### src/rtl/vga_pkg.sv
// vga_pkg: timing constants, palette values, 2-bit colour codes and the
// receiver FSM state type. Shared by vga_rx and vga_color_decode.
package vga_pkg;

  // 800x525 frame at 25 MHz
  localparam int H_TOTAL     = 800;
  localparam int V_TOTAL     = 525;
  localparam int H_ACT_START = 144;
  localparam int V_ACT_START = 35;
  localparam int H_ACT       = 640;
  localparam int V_ACT       = 480;

  // Palette colours as {b,g,r}
  localparam logic [11:0] COL_BLACK = 12'h000;
  localparam logic [11:0] COL_BLUE  = 12'hF00;
  localparam logic [11:0] COL_GREEN = 12'h0F0;
  localparam logic [11:0] COL_RED   = 12'h00F;

  localparam logic [1:0] CODE_BLACK = 2'b00;
  localparam logic [1:0] CODE_BLUE  = 2'b01;
  localparam logic [1:0] CODE_GREEN = 2'b10;
  localparam logic [1:0] CODE_RED   = 2'b11;

  typedef enum logic [1:0] {
    SEARCH  = 2'd0,
    ACQUIRE = 2'd1,
    LOCKED  = 2'd2
  } rx_state_t;

endpackage

### src/rtl/vga_color_decode.sv
// vga_color_decode: combinational mapping of a 12-bit {b,g,r} colour back to
// its 2-bit palette code.
//   rgb  in  12  colour as {b,g,r}
//   code out 2   00 black, 01 blue, 10 green, 11 red
//   err  out 1   colour is not one of the four palette values (code is 00)
module vga_color_decode
  import vga_pkg::*;
(
  input  logic [11:0] rgb,
  output logic [1:0]  code,
  output logic        err
);

  always_comb begin
    code = CODE_BLACK;
    err  = 1'b0;
    case (rgb)
      COL_BLACK: code = CODE_BLACK;
      COL_BLUE:  code = CODE_BLUE;
      COL_GREEN: code = CODE_GREEN;
      COL_RED:   code = CODE_RED;
      default:   err  = 1'b1;
    endcase
  end

endmodule

### src/rtl/vga_rx.sv
// vga_rx: VGA receiver. Locks to the hs/vs timing of the transmitter,
// rebuilds the pixel row/col and decodes each active pixel to its palette
// code, producing frame-buffer write strobes for loopback self-test.
//   vga_clk    in   pixel clock, rising edge
//   clrn       in   asynchronous active-low reset
//   hs, vs     in   active-low syncs
//   r, g, b    in   4-bit colour channels
//   pix_we     out  strobe: pix_row/pix_col/pix_data valid
//   pix_row    out  active row, pix_col out active column
//   pix_data   out  decoded 2-bit palette code
//   locked     out  receiver is in LOCKED
//   frame_done out  pulse at each vs fall while LOCKED
//   timing_err out  pulse on a line/frame length or counter mismatch
//   color_err  out  pulse with pix_we when the colour is not in the palette
//   err_cnt    out  saturating count of timing errors seen while LOCKED
module vga_rx #(
  parameter int H_TOTAL     = vga_pkg::H_TOTAL,
  parameter int V_TOTAL     = vga_pkg::V_TOTAL,
  parameter int H_ACT_START = vga_pkg::H_ACT_START,
  parameter int V_ACT_START = vga_pkg::V_ACT_START,
  parameter int H_ACT       = vga_pkg::H_ACT,
  parameter int V_ACT       = vga_pkg::V_ACT
) (
  input  logic       vga_clk,
  input  logic       clrn,
  input  logic       hs,
  input  logic       vs,
  input  logic [3:0] r,
  input  logic [3:0] g,
  input  logic [3:0] b,
  output logic       pix_we,
  output logic [8:0] pix_row,
  output logic [9:0] pix_col,
  output logic [1:0] pix_data,
  output logic       locked,
  output logic       frame_done,
  output logic       timing_err,
  output logic       color_err,
  output logic [7:0] err_cnt
);
  import vga_pkg::*;

  localparam logic [9:0] H_LAST  = 10'(H_TOTAL - 1);
  localparam logic [9:0] V_LAST  = 10'(V_TOTAL - 1);
  localparam logic [9:0] H_FIRST = 10'(H_ACT_START);
  localparam logic [9:0] H_END   = 10'(H_ACT_START + H_ACT);
  localparam logic [9:0] V_FIRST = 10'(V_ACT_START);
  localparam logic [9:0] V_END   = 10'(V_ACT_START + V_ACT);

  rx_state_t   state, state_next;
  logic        hs_q, vs_q, hs_qp, vs_qp;
  logic [11:0] rgb_q;
  logic [9:0]  hcnt, vcnt, hcnt_next, vcnt_next;
  logic        first, first_next, bad, bad_next, restart;
  logic        hs_fall, vs_fall, mismatch, exempt, err_now, in_win, rx_locked;
  logic [1:0]  code;
  logic        code_err;

  vga_color_decode u_decode (
    .rgb  (rgb_q),
    .code (code),
    .err  (code_err)
  );

  assign hs_fall   = hs_qp & ~hs_q;
  assign vs_fall   = vs_qp & ~vs_q;
  assign rx_locked = (state == LOCKED);
  assign locked    = rx_locked;

  assign mismatch = (hs_fall && (hcnt != H_LAST))
                 || (vs_fall && (vcnt != V_LAST))
                 || (!hs_fall && (hcnt == H_LAST))
                 || (hs_fall && !vs_fall && (vcnt == V_LAST))
                 || (vs_fall && !hs_fall);

  // The first sync event after (re)entering ACQUIRE may land at an arbitrary
  // counter phase, so it cannot be judged.
  assign exempt  = (state == ACQUIRE) && first && (hs_fall || vs_fall);
  assign err_now = mismatch && !exempt && (state != SEARCH);

  assign in_win = (hcnt >= H_FIRST) && (hcnt < H_END)
               && (vcnt >= V_FIRST) && (vcnt < V_END);

  always_ff @(posedge vga_clk or negedge clrn) begin
    if (!clrn) begin
      hs_q  <= 1'b1;
      vs_q  <= 1'b1;
      hs_qp <= 1'b1;
      vs_qp <= 1'b1;
      rgb_q <= '0;
    end else begin
      hs_q  <= hs;
      vs_q  <= vs;
      hs_qp <= hs_q;
      vs_qp <= vs_q;
      rgb_q <= {b, g, r};
    end
  end

  // Restarting acquisition zeroes the counters so the frame that follows is
  // measured from a known vs fall.
  always_comb begin
    hcnt_next  = (hs_fall || hcnt == H_LAST) ? 10'd0 : hcnt + 10'd1;
    vcnt_next  = vcnt;
    state_next = state;
    first_next = first;
    bad_next   = bad;
    restart    = 1'b0;
    if (hs_fall) begin
      if (vs_fall)
        vcnt_next = 10'd0;
      else if (vcnt != V_LAST)
        vcnt_next = vcnt + 10'd1;
    end
    case (state)
      SEARCH: begin
        if (vs_fall) begin
          state_next = ACQUIRE;
          restart    = 1'b1;
        end
      end
      ACQUIRE: begin
        if (vs_fall) begin
          if (bad || err_now || first)
            restart = 1'b1;
          else
            state_next = LOCKED;
        end else begin
          if (hs_fall)
            first_next = 1'b0;
          if (err_now)
            bad_next = 1'b1;
        end
      end
      LOCKED: begin
        if (err_now)
          state_next = SEARCH;
      end
      default: state_next = SEARCH;
    endcase
    if (restart) begin
      hcnt_next  = 10'd0;
      vcnt_next  = 10'd0;
      first_next = 1'b1;
      bad_next   = 1'b0;
    end
  end

  always_ff @(posedge vga_clk or negedge clrn) begin
    if (!clrn) begin
      state <= SEARCH;
      hcnt  <= '0;
      vcnt  <= '0;
      first <= 1'b0;
      bad   <= 1'b0;
    end else begin
      state <= state_next;
      hcnt  <= hcnt_next;
      vcnt  <= vcnt_next;
      first <= first_next;
      bad   <= bad_next;
    end
  end

  always_ff @(posedge vga_clk or negedge clrn) begin
    if (!clrn) begin
      pix_we     <= 1'b0;
      pix_row    <= '0;
      pix_col    <= '0;
      pix_data   <= '0;
      color_err  <= 1'b0;
      timing_err <= 1'b0;
      frame_done <= 1'b0;
      err_cnt    <= '0;
    end else begin
      pix_we     <= rx_locked && in_win;
      color_err  <= rx_locked && in_win && code_err;
      timing_err <= err_now;
      frame_done <= rx_locked && vs_fall;
      if (rx_locked && in_win) begin
        pix_col  <= hcnt - H_FIRST;
        pix_row  <= 9'(vcnt - V_FIRST);
        pix_data <= code;
      end
      if (rx_locked && err_now && (err_cnt != 8'hFF))
        err_cnt <= err_cnt + 8'd1;
    end
  end

endmodule
### config.mk
export PLATFORM = asap7
export DESIGN_NAME = vga_rx
export DESIGN_NICKNAME = d
export VERILOG_FILES = /design/src/rtl/vga_pkg.sv /design/src/rtl/vga_color_decode.sv /design/src/rtl/vga_rx.sv
export SDC_FILE = /design/constraint.sdc
export NUM_CORES = 1
export LEC_CHECK = 0
export ABC_AREA = 1
export BUFFER_PORTS_ARGS = -buffer_cell BUFx4_ASAP7_75t_R
export CAP_MARGIN = 10
export CELL_PAD_IN_SITES_DETAIL_PLACEMENT = 1
export CELL_PAD_IN_SITES_GLOBAL_PLACEMENT = 1
export CORE_MARGIN = 2
export CORE_UTILIZATION = 35
export CORNER = BC
export DETAILED_ROUTE_END_ITERATION = 10
export PLACE_DENSITY_LB_ADDON = 0.1
export SLEW_MARGIN = 40
export SYNTH_ARGS = -nofsm -noshare
export SYNTH_HDL_FRONTEND = slang
export SYNTH_SLANG_ARGS = --single-unit
### constraint.sdc
# times in ps, capacitances in fF
create_clock -name vga_clk -period 480 [get_ports vga_clk]
set_input_delay 96 -clock vga_clk [delete_from_list [all_inputs] [get_ports vga_clk]]
set_output_delay 96 -clock vga_clk [all_outputs]
set_load 3 [all_outputs]
==> impl_summary.md, run 1 <==
Clock network
The count of H-tree levels built during CTS is 3. The count of hold buffers inserted by post-cts repair is 0. The post-CTS setup repair buffer count is 0. The clock tree from TritonCTS is built. In this run the clock root is driven by a BUFx4_ASAP7_75t_R. The register clock-pin slew on the reported worst setup and hold paths is 19 ps. The maximum clock insertion buffer count is 2. The number of buffers created by CTS is 9. For the worst-skew pair, the clock arrives at the later sink with an insertion delay of 49 ps.

For this design, the sink count on the clock tree is 73. The post-cts repair resize count is 0.

Final layout
The filler cell count is 1040. The number of antenna repair diodes is 0. The area growth from synthesis to layout is 20.1%. Once layout is complete, the utilization of the core stands at 0.435. After routing the design area is 68.9 sq um. The final layout contains 544 nets. In the final layout, the multi-input gates occupy 25.2 sq um.

The library cells used most frequently in the layout, excluding fill and tap cells, are DFFASRHQNx1_ASAP7_75t_R (73), TIEHIx1_ASAP7_75t_R (73), INVx1_ASAP7_75t_R (62), NAND2x1_ASAP7_75t_R (62), BUFx4_ASAP7_75t_R (58). In the final layout, flip-flops and latches occupy 27.7 sq um. In the final layout, the share of cells above drive strength 1 is 0.240.

STA
The peak clock frequency supported by timing is 3390 MHz. The post-route fraction of the period consumed by the critical path is 0.614. Headroom to the max-slew limit came out at 0.517. The final period demand of the worst path is 295 ps. The pin slew with the least headroom to its limit is 154 ps. The number of hold violations in the final report was 0. The worst-case hold slack is 33.8 ps. The largest clock skew in the final design is 3.78 ps. The number of pins with negative max-slew slack in the final report is 0. Setup repair after global routing left no endpoint under its margin. The total negative setup slack is 0 ps. The number of setup violations in the final report is 0.

Setup path
The worst register-to-register path begins at vs_q$_DFF_PN1_. At the worst endpoint, the required time is 515 ps. The largest single stage delay on the critical path is 44 ps. Counting stages on the worst path, the most repeated cell is NAND2x1_ASAP7_75t_R. The kind of capture point of the worst setup path is a flip-flop. In this run the worst path has a maximum fanout of 11.

The slowest stage of the critical path is the DFFASRHQNx1_ASAP7_75t_R cell. At the worst endpoint, the arrival time is 330 ps. The category of the most critical setup path is flip-flop to flip-flop. The critical path goes through INVx2 -> NOR2x1 -> INVx2 -> NAND2x1 -> AO21x1 -> INVx1 -> AOI21x1 -> AOI21x1 -> OAI21x1 -> NAND2x1 -> NAND2x1. In this run the worst setup path begins at vs_q$_DFF_PN1_. On the critical path the largest part of the delay comes from compound AO/OA/AOI/OAI gates. The number of buffers and inverters on the critical path is 3. The worst setup path is launched from a flip-flop.

Detailed routing
The count of nets left with antenna violations once routing finished came out at 0. The detailed-route DRC error count is 0. Detailed routing placed a total of 479 um of wire on M3. The routed wire length is 1.07 mm.

For this block, wires on M2 add up to 468 um. The M4 wirelength from detailed routing is 77 um. Using the TritonRoute via totals, the vias-per-cell ratio works out to 5.74. The first detailed-routing pass ran for 2 iterations. Dividing the detail-routed wire length by the instance count gives 1.71 um. Detailed routing inserted a total of 3590 vias. The number of violations reported at the end of detailed-routing iteration 0 is 78.

Yosys
For this run, the number of Yosys warnings is 1. The post-synthesis sequential area ratio is 0.483. Dividing the synthesized area by the synthesized cell count gives 0.141 sq um. The total of flip-flops plus latches after synthesis is 73. The summed instance area of the synthesized netlist is 57.3 sq um. After synthesis, the netlist uses 34 different library cells.

Counting every instance in the synthesized netlist gives 407.

Floorplan
The number of rows in the core area is 46. Measured along the y axis, the die boundary spans 16.8 um. From left edge to right edge, the die measures 16.8 um. The boundary pin count is 50. The floorplan step defined a core boundary enclosing 158 sq um. The initial utilization of the core area, before any placement, comes to 0.362. The area of the die is 282 sq um.

Global route
The first global-routing pass estimated 1.76 mm of wire. Entering global routing, the biggest net connects 74 pins. After global routing the overflow that remains totals 0.

Across every metal layer, demand over resource in global routing totals 0.0484. The via count of the first global-routing pass is 3535.

Min path
The startpoint identified for the worst hold timing path is vs_q$_DFF_PN1_. The path class of the lowest-slack min-delay path is flip-flop to flip-flop.

Status
The flow ran to the end, and the final reports show no timing, DRC or antenna violations.

Power
The switching power total is 228 uW. The share of total power dissipated in sequential elements is 0.385. The internal power component is 324 uW.

The peak ir drop on the vdd network is 1.61 mV. Of the total power, the clock network draws 0.289. The switching share of power is 0.413.

Of the total power, combinational logic draws 0.326. The power per unit of standard cell area is 8010 nW/um^2. The analysis attributes to cell leakage a power of 0.0342 uW.

Overall power consumption after layout is estimated at 551 uW.

Place
In this run the cell area measured after placement is 67.2 sq um. Routability-driven placement finished with a final weighted congestion of 0.525. The wire-length estimate of the detail-placed layout is 813 um. Port buffering added 49 buffers.

Run
The tool flagged a number of max-cap violations equal to 0.
[final timing paths]
kind | end | slack [ps] | cells past startpoint
max | vcnt[2]$_DFFE_PN0P_ | 185 | 11
min | vs_qp$_DFF_PN1_ | 34 | 1
max reg2reg | vcnt[2]$_DFFE_PN0P_ | 185 | 11
min reg2reg | vs_qp$_DFF_PN1_ | 34 | 1
max in group asynchronous | hs_qp$_DFF_PN1_ | 349 | 1
min in group asynchronous | pix_row[4]$_DFFE_PN0P_ | 65 | 1
[cell type report]
type,instances,share of cell area
repair buffers,49,0.0726
flip-flops and latches,73,0.402
clock buffers,11,0.0178
well taps,92,0.0390
multi-input cells,250,0.366
tie cells,73,0.0464
inverters,72,0.0502
clock inverters,5,0.00677
[per-stage QoR]
step	setup slack, ps	cells
global route	172	625
floorplan	237	479
global placement	192	609
finish	185	625
CTS	184	625
detailed placement	188	609
[per-layer routing]
metal	share of wire	GRT usage	up-vias
M2	0.44	0.110	2031
M4	0.072	0.0179	34
M6	0	0	0
M3	0.45	0.0889	106
M7	0	0	-
M1	-	-	1419
M5	0.039	0.0206	0
[cell families after synthesis]
kind of cell / after synthesis / share of synthesized area
buffers and inverters: 83 / 0.0775
AND/OR/NAND/NOR: 173 / 0.291
other: 1 / 0.000763
flip-flops: 73 / 0.483
AO/OA/AOI/OAI: 65 / 0.115
XOR/XNOR: 12 / 0.0338
[Yosys cell counts]
library cell / n / area (sq um)
OAI21x1_ASAP7_75t_R: 12 / 1.40
BUFx3_ASAP7_75t_R: 5 / 0.437
INVx2_ASAP7_75t_R: 3 / 0.175
XNOR2x2_ASAP7_75t_R: 3 / 0.481
OAI22x1_ASAP7_75t_R: 1 / 0.146
BUFx2_ASAP7_75t_R: 4 / 0.292
INVx3_ASAP7_75t_R: 4 / 0.292
OA21x2_ASAP7_75t_R: 9 / 0.919
NOR3x1_ASAP7_75t_R: 2 / 0.321
AND2x4_ASAP7_75t_R: 1 / 0.146
DFFASRHQNx1_ASAP7_75t_R: 73 / 27.7
NAND3x1_ASAP7_75t_R: 6 / 0.962
BUFx4f_ASAP7_75t_R: 1 / 0.117
NOR2x2_ASAP7_75t_R: 6 / 0.875
AND4x1_ASAP7_75t_R: 5 / 0.510
NOR2x1_ASAP7_75t_R: 46 / 4.02
AND3x2_ASAP7_75t_R: 1 / 0.102
AND3x1_ASAP7_75t_R: 14 / 1.22
OR3x1_ASAP7_75t_R: 1 / 0.0875
AND2x2_ASAP7_75t_R: 14 / 1.22
TIEHIx1_ASAP7_75t_R: 1 / 0.0437
OR4x1_ASAP7_75t_R: 1 / 0.102
BUFx6f_ASAP7_75t_R: 1 / 0.146
OR5x1_ASAP7_75t_R: 3 / 0.350
XOR2x1_ASAP7_75t_R: 1 / 0.175
OR2x2_ASAP7_75t_R: 5 / 0.437
AOI21x1_ASAP7_75t_R: 12 / 1.40
INVx1_ASAP7_75t_R: 62 / 2.71
INVx4_ASAP7_75t_R: 2 / 0.175
XOR2x2_ASAP7_75t_R: 8 / 1.28
AO21x1_ASAP7_75t_R: 31 / 2.71
INVx5_ASAP7_75t_R: 1 / 0.102
NAND2x1_ASAP7_75t_R: 62 / 5.42
NAND2x2_ASAP7_75t_R: 6 / 0.875
[flip-flops by register name (all words and copies together) (netlist names), 2 cells and up]
register	count
state	2
vcnt	10
rgb_q	12
pix_data	2
err_cnt	8
hcnt	10
pix_row	9
pix_col	10
[power groups by stage]
| stage | clock, uW | sequential [uW] | combinational (uW) |
|---|---|---|---|
| final | 159 | 212 | 180 |
| after global placement | 0 | 217 | 179 |
| after global routing | 172 | 214 | 189 |
| after floorplan | 0 | 205 | 167 |
| after CTS | 164 | 213 | 181 |
| after detailed placement | 0 | 217 | 181 |
(Power assumes the default switching activity.)
==> run 2: changes to the inputs <==
- clock period: 480 -> 261 ps (I/O delays scaled with it)
==> run 2 against run 1 <==
Effect of this change: global-route usage about the same; first-iteration DRC count down 42%; clock skew fell by 0.82 ps; sequential power rose by 79%; critical path type unchanged; maximum frequency is 19% higher; cell area up 2.5%; flip-flop and latch count did not move; critical endpoint is now vcnt[1]$_DFFE_PN0P_; count of clock-buffer cells in the layout rose by 2; critical path depth rose by 2; routed wire length rose by 0.56%; via count increased by 0.81%; clock power rose by 100%.
==> impl_summary.md, run 2 (same netlist as run 1, synthesis figures left out) <==
Status
Outcome: finished clean (unchanged).

Clock network
The count of hold buffers inserted by post-cts repair is 0 (unchanged). The post-cts repair resize count is 0 (unchanged). The post-CTS setup repair buffer count was 0 (unchanged).

The source-to-sink clock delay at the later pin of the worst-skew pair was 48 ps (was 49 ps). The number of buffers created by CTS is 9 (unchanged). The root buffer selected by CTS is BUFx4_ASAP7_75t_R (unchanged).

The total clock sinks is 73 (unchanged). The count of H-tree levels built during CTS is 3 (unchanged). The maximum clock insertion buffer count is 2 (unchanged). The register clock-pin slew on the reported worst setup and hold paths was 17 ps (was 19 ps). The clock tree from TritonCTS is built (unchanged).

STA
The number of pins with negative max-slew slack in the final report is 0 (unchanged). The largest clock skew in the final design was 2.96 ps (was 3.78 ps). The worst relative slew slack is 0.623 (was 0.517).

The number of hold violations in the final report came to 0 (unchanged). The worst-case hold slack is 6.88 ps (was 33.8 ps). The post-route fraction of the period consumed by the critical path was 0.953 (was 0.614). RSZ-0062 raised after global routing: false (unchanged). The total negative setup slack came to 0 ps (unchanged). The final period demand of the worst path is 249 ps (was 295 ps). The pin slew with the least headroom to its limit is 121 ps (was 154 ps).

The peak clock frequency supported by timing is 4020 MHz (was 3390 MHz). The number of setup violations in the final report was 0 (unchanged).

Setup path
The depth of the most critical reg-to-reg path is 13 (was 11). The required time of the critical path is 295 ps (was 515 ps). The largest fanout on the critical path is 10 (was 11). The kind of capture point of the worst setup path is a flip-flop (unchanged).

The critical path's slowest cell is DFFASRHQNx1_ASAP7_75t_R (unchanged). CP Cell Sequence: NOR2x2 -> NAND2x2 -> NOR2x2 -> INVx4 -> OAI21x1 -> NAND2x1 -> OAI21x1 -> AOI21x1 -> AOI21x1 -> OAI21x1 -> BUFx3 -> NAND2x1 -> NAND2x1 (was INVx2 -> NOR2x1 -> INVx2 -> NAND2x1 -> AO21x1 -> INVx1 -> AOI21x1 -> AOI21x1 -> OAI21x1 -> NAND2x1 -> NAND2x1). The endpoint of the worst-slack reg-to-reg timing path is vcnt[1]$_DFFE_PN0P_ (was vcnt[2]$_DFFE_PN0P_).

The startpoint of the most critical register-to-register path is hcnt[1]$_DFF_PN0_ (was vs_q$_DFF_PN1_). The cell family contributing the most delay on the critical path is simple AND/OR/NAND/NOR gates (was compound AO/OA/AOI/OAI gates). The category of the most critical setup path is flip-flop to flip-flop (unchanged). The critical path buffer and inverter count came to 2 (was 3). The worst path arrival time is 283 ps (was 330 ps). The setup slack of the worst register-to-register path was 12 ps (was 185 ps). The largest incremental delay on the critical path is 56 ps (was 44 ps). The critical path startpoint category is a flip-flop (unchanged).

Floorplan
The x dimension of the die came to 16.8 um (unchanged). The number of rows in the core area is 46 (unchanged). The die height is 16.8 um (unchanged). The boundary pin count was 50 (unchanged). The initial core utilization came to 0.362 (unchanged). The area of the die is 282 sq um (unchanged). The placeable core region is 158 sq um (unchanged).

Final layout
The relative area change from synthesis to final layout came to 23.1% (was 20.1%). The total area of multi-input combinational cells is 25.2 sq um (unchanged). Most frequent cells in the layout: DFFASRHQNx1_ASAP7_75t_R (73), TIEHIx1_ASAP7_75t_R (73), INVx1_ASAP7_75t_R (62), NAND2x1_ASAP7_75t_R (62), BUFx4_ASAP7_75t_R (58) (unchanged). The number of flip-flops under the largest register name is 12 (unchanged). The register with the highest flop count is rgb_q (unchanged).

The filler cell count is 1041 (was 1040). The fraction of layout instances using a drive strength above 1 was 0.262 (was 0.240). The number of antenna repair diodes came to 0 (unchanged). The number of nets in the final layout is 560 (was 544).

The flip-flop and latch area is 27.7 sq um (unchanged).

Global route
The global router's overall resource usage was 0.0486 (was 0.0484). The pin count of the biggest net entering global routing is 61 (was 74). The final global-route overflow total is 0 (unchanged). The global-route wire length before repair is 1.77 mm (was 1.76 mm). The via count of the first global-routing pass was 3601 (was 3535).

Power
The power per unit of standard cell area came to 15100 nW/um^2 (was 8010 nW/um^2). The static leakage was 0.0363 uW (was 0.0342 uW). The peak ir drop on the vdd network was 3.46 mV (was 1.61 mV).

Detailed routing
The per-cell routed wire length is 1.68 um (was 1.71 um). The count of TritonRoute iterations in the first routing pass is 2 (unchanged). The number of nets with antenna violations after routing is 0 (unchanged). The routed length on M3 is 505 um (was 479 um). The total routed wire length on the M2 layer is 463 um (was 468 um). The total via count in the routed design came to 3619 (was 3590). The M4 wirelength from detailed routing is 70 um (was 77 um). The mean number of vias per cell was 5.65 (was 5.74).

The highest metal layer used by the detailed router is M5 (unchanged). The routed wire length is 1.07 mm (about the same). The number of violations reported at the end of detailed-routing iteration 0 was 45 (was 78).

The detailed-route DRC error count is 0 (unchanged).

Run
The total of max-cap violations came to 0 (unchanged).

Min path
The hold-critical path depth is 1 (unchanged). The endpoint of the worst hold path was vs_q$_DFF_PN1_ (was vs_qp$_DFF_PN1_). The hold path startpoint is vs (was vs_q$_DFF_PN1_).

The path class of the lowest-slack min-delay path is input pin to flip-flop (was flip-flop to flip-flop).

Place
The detailed placer's ending HPWL was 831 um (was 813 um). The number of I/O port buffers is 49 (unchanged). The routability congestion estimate is 0.532 (was 0.525).
==> run 2: cell count changes in the layout (fill, tap and decap cells not counted) <==
cell,previous run,this run
BUFx2_ASAP7_75t_R,1,0
BUFx3_ASAP7_75t_R,0,15
BUFx6f_ASAP7_75t_R,0,1
BUFx8_ASAP7_75t_R,0,3
INVx3_ASAP7_75t_R,4,6
INVx4_ASAP7_75t_R,5,2
INVx5_ASAP7_75t_R,3,2
==> run 2: area by class of cell <==
class / instances / area share
repair buffers: 65 / 0.0915
well taps: 92 / 0.0380
inverters: 72 / 0.0490
clock buffers: 13 / 0.0238
clock inverters: 3 / 0.00351
multi-input cells: 250 / 0.357
flip-flops and latches: 73 / 0.392
tie cells: 73 / 0.0452
==> run 2: worst max-delay path by stage <==
stage / startpoint / to / slack (ps) / cells past startpoint
after floorplan: hcnt[0]$_DFF_PN0_ / vcnt[0]$_DFFE_PN0P_ / 18 / 12
after global placement: vcnt[1]$_DFFE_PN0P_ / pix_row[5]$_DFFE_PN0P_ / 17 / 11
after detailed placement: hcnt[1]$_DFF_PN0_ / vcnt[3]$_DFFE_PN0P_ / 15 / 13
after CTS: hcnt[1]$_DFF_PN0_ / vcnt[3]$_DFFE_PN0P_ / 12 / 13
after global routing: hcnt[1]$_DFF_PN0_ / vcnt[1]$_DFFE_PN0P_ / 0.5 / 13
final: hcnt[1]$_DFF_PN0_ / vcnt[1]$_DFFE_PN0P_ / 12 / 13
==> run 2: layer usage <==
layer	track usage	up-vias
M3	0.0933	107
M6	0	0
M7	0	-
M2	0.108	2030
M4	0.0197	32
M5	0.0164	0
M1	-	1450
==> run 2: power breakdown <==
group          switching, uW  internal [uW]  leakage (uW)
Combinational            211            155        0.0270
Sequential              47.6            332       0.00771
Clock                    154            166       0.00155
==> run 2: through the flow <==
step	utilization	cells	setup slack (ps)	area, sq um	total power (uW)
finish	0.446	641	12.2	70.6	1070
global route	0.446	641	0.461	70.6	1110
CTS	0.446	641	12.0	70.6	1080
detailed placement	0.434	625	15.1	68.6	756
global placement	0.434	625	16.8	68.6	753
floorplan	-	479	18.2	60.5	684
==> run 2: worst reg2reg max path, stage delays in order (launching register included) <==
cell and delay [ps]:
DFFASRHQNx1_ASAP7_75t_R 56, NOR2x2_ASAP7_75t_R 16, NAND2x2_ASAP7_75t_R 14, NOR2x2_ASAP7_75t_R 16, INVx4_ASAP7_75t_R 11, OAI21x1_ASAP7_75t_R 10, NAND2x1_ASAP7_75t_R 13, OAI21x1_ASAP7_75t_R 10
AOI21x1_ASAP7_75t_R 14, AOI21x1_ASAP7_75t_R 17, OAI21x1_ASAP7_75t_R 12, BUFx3_ASAP7_75t_R 25, NAND2x1_ASAP7_75t_R 12, NAND2x1_ASAP7_75t_R 11
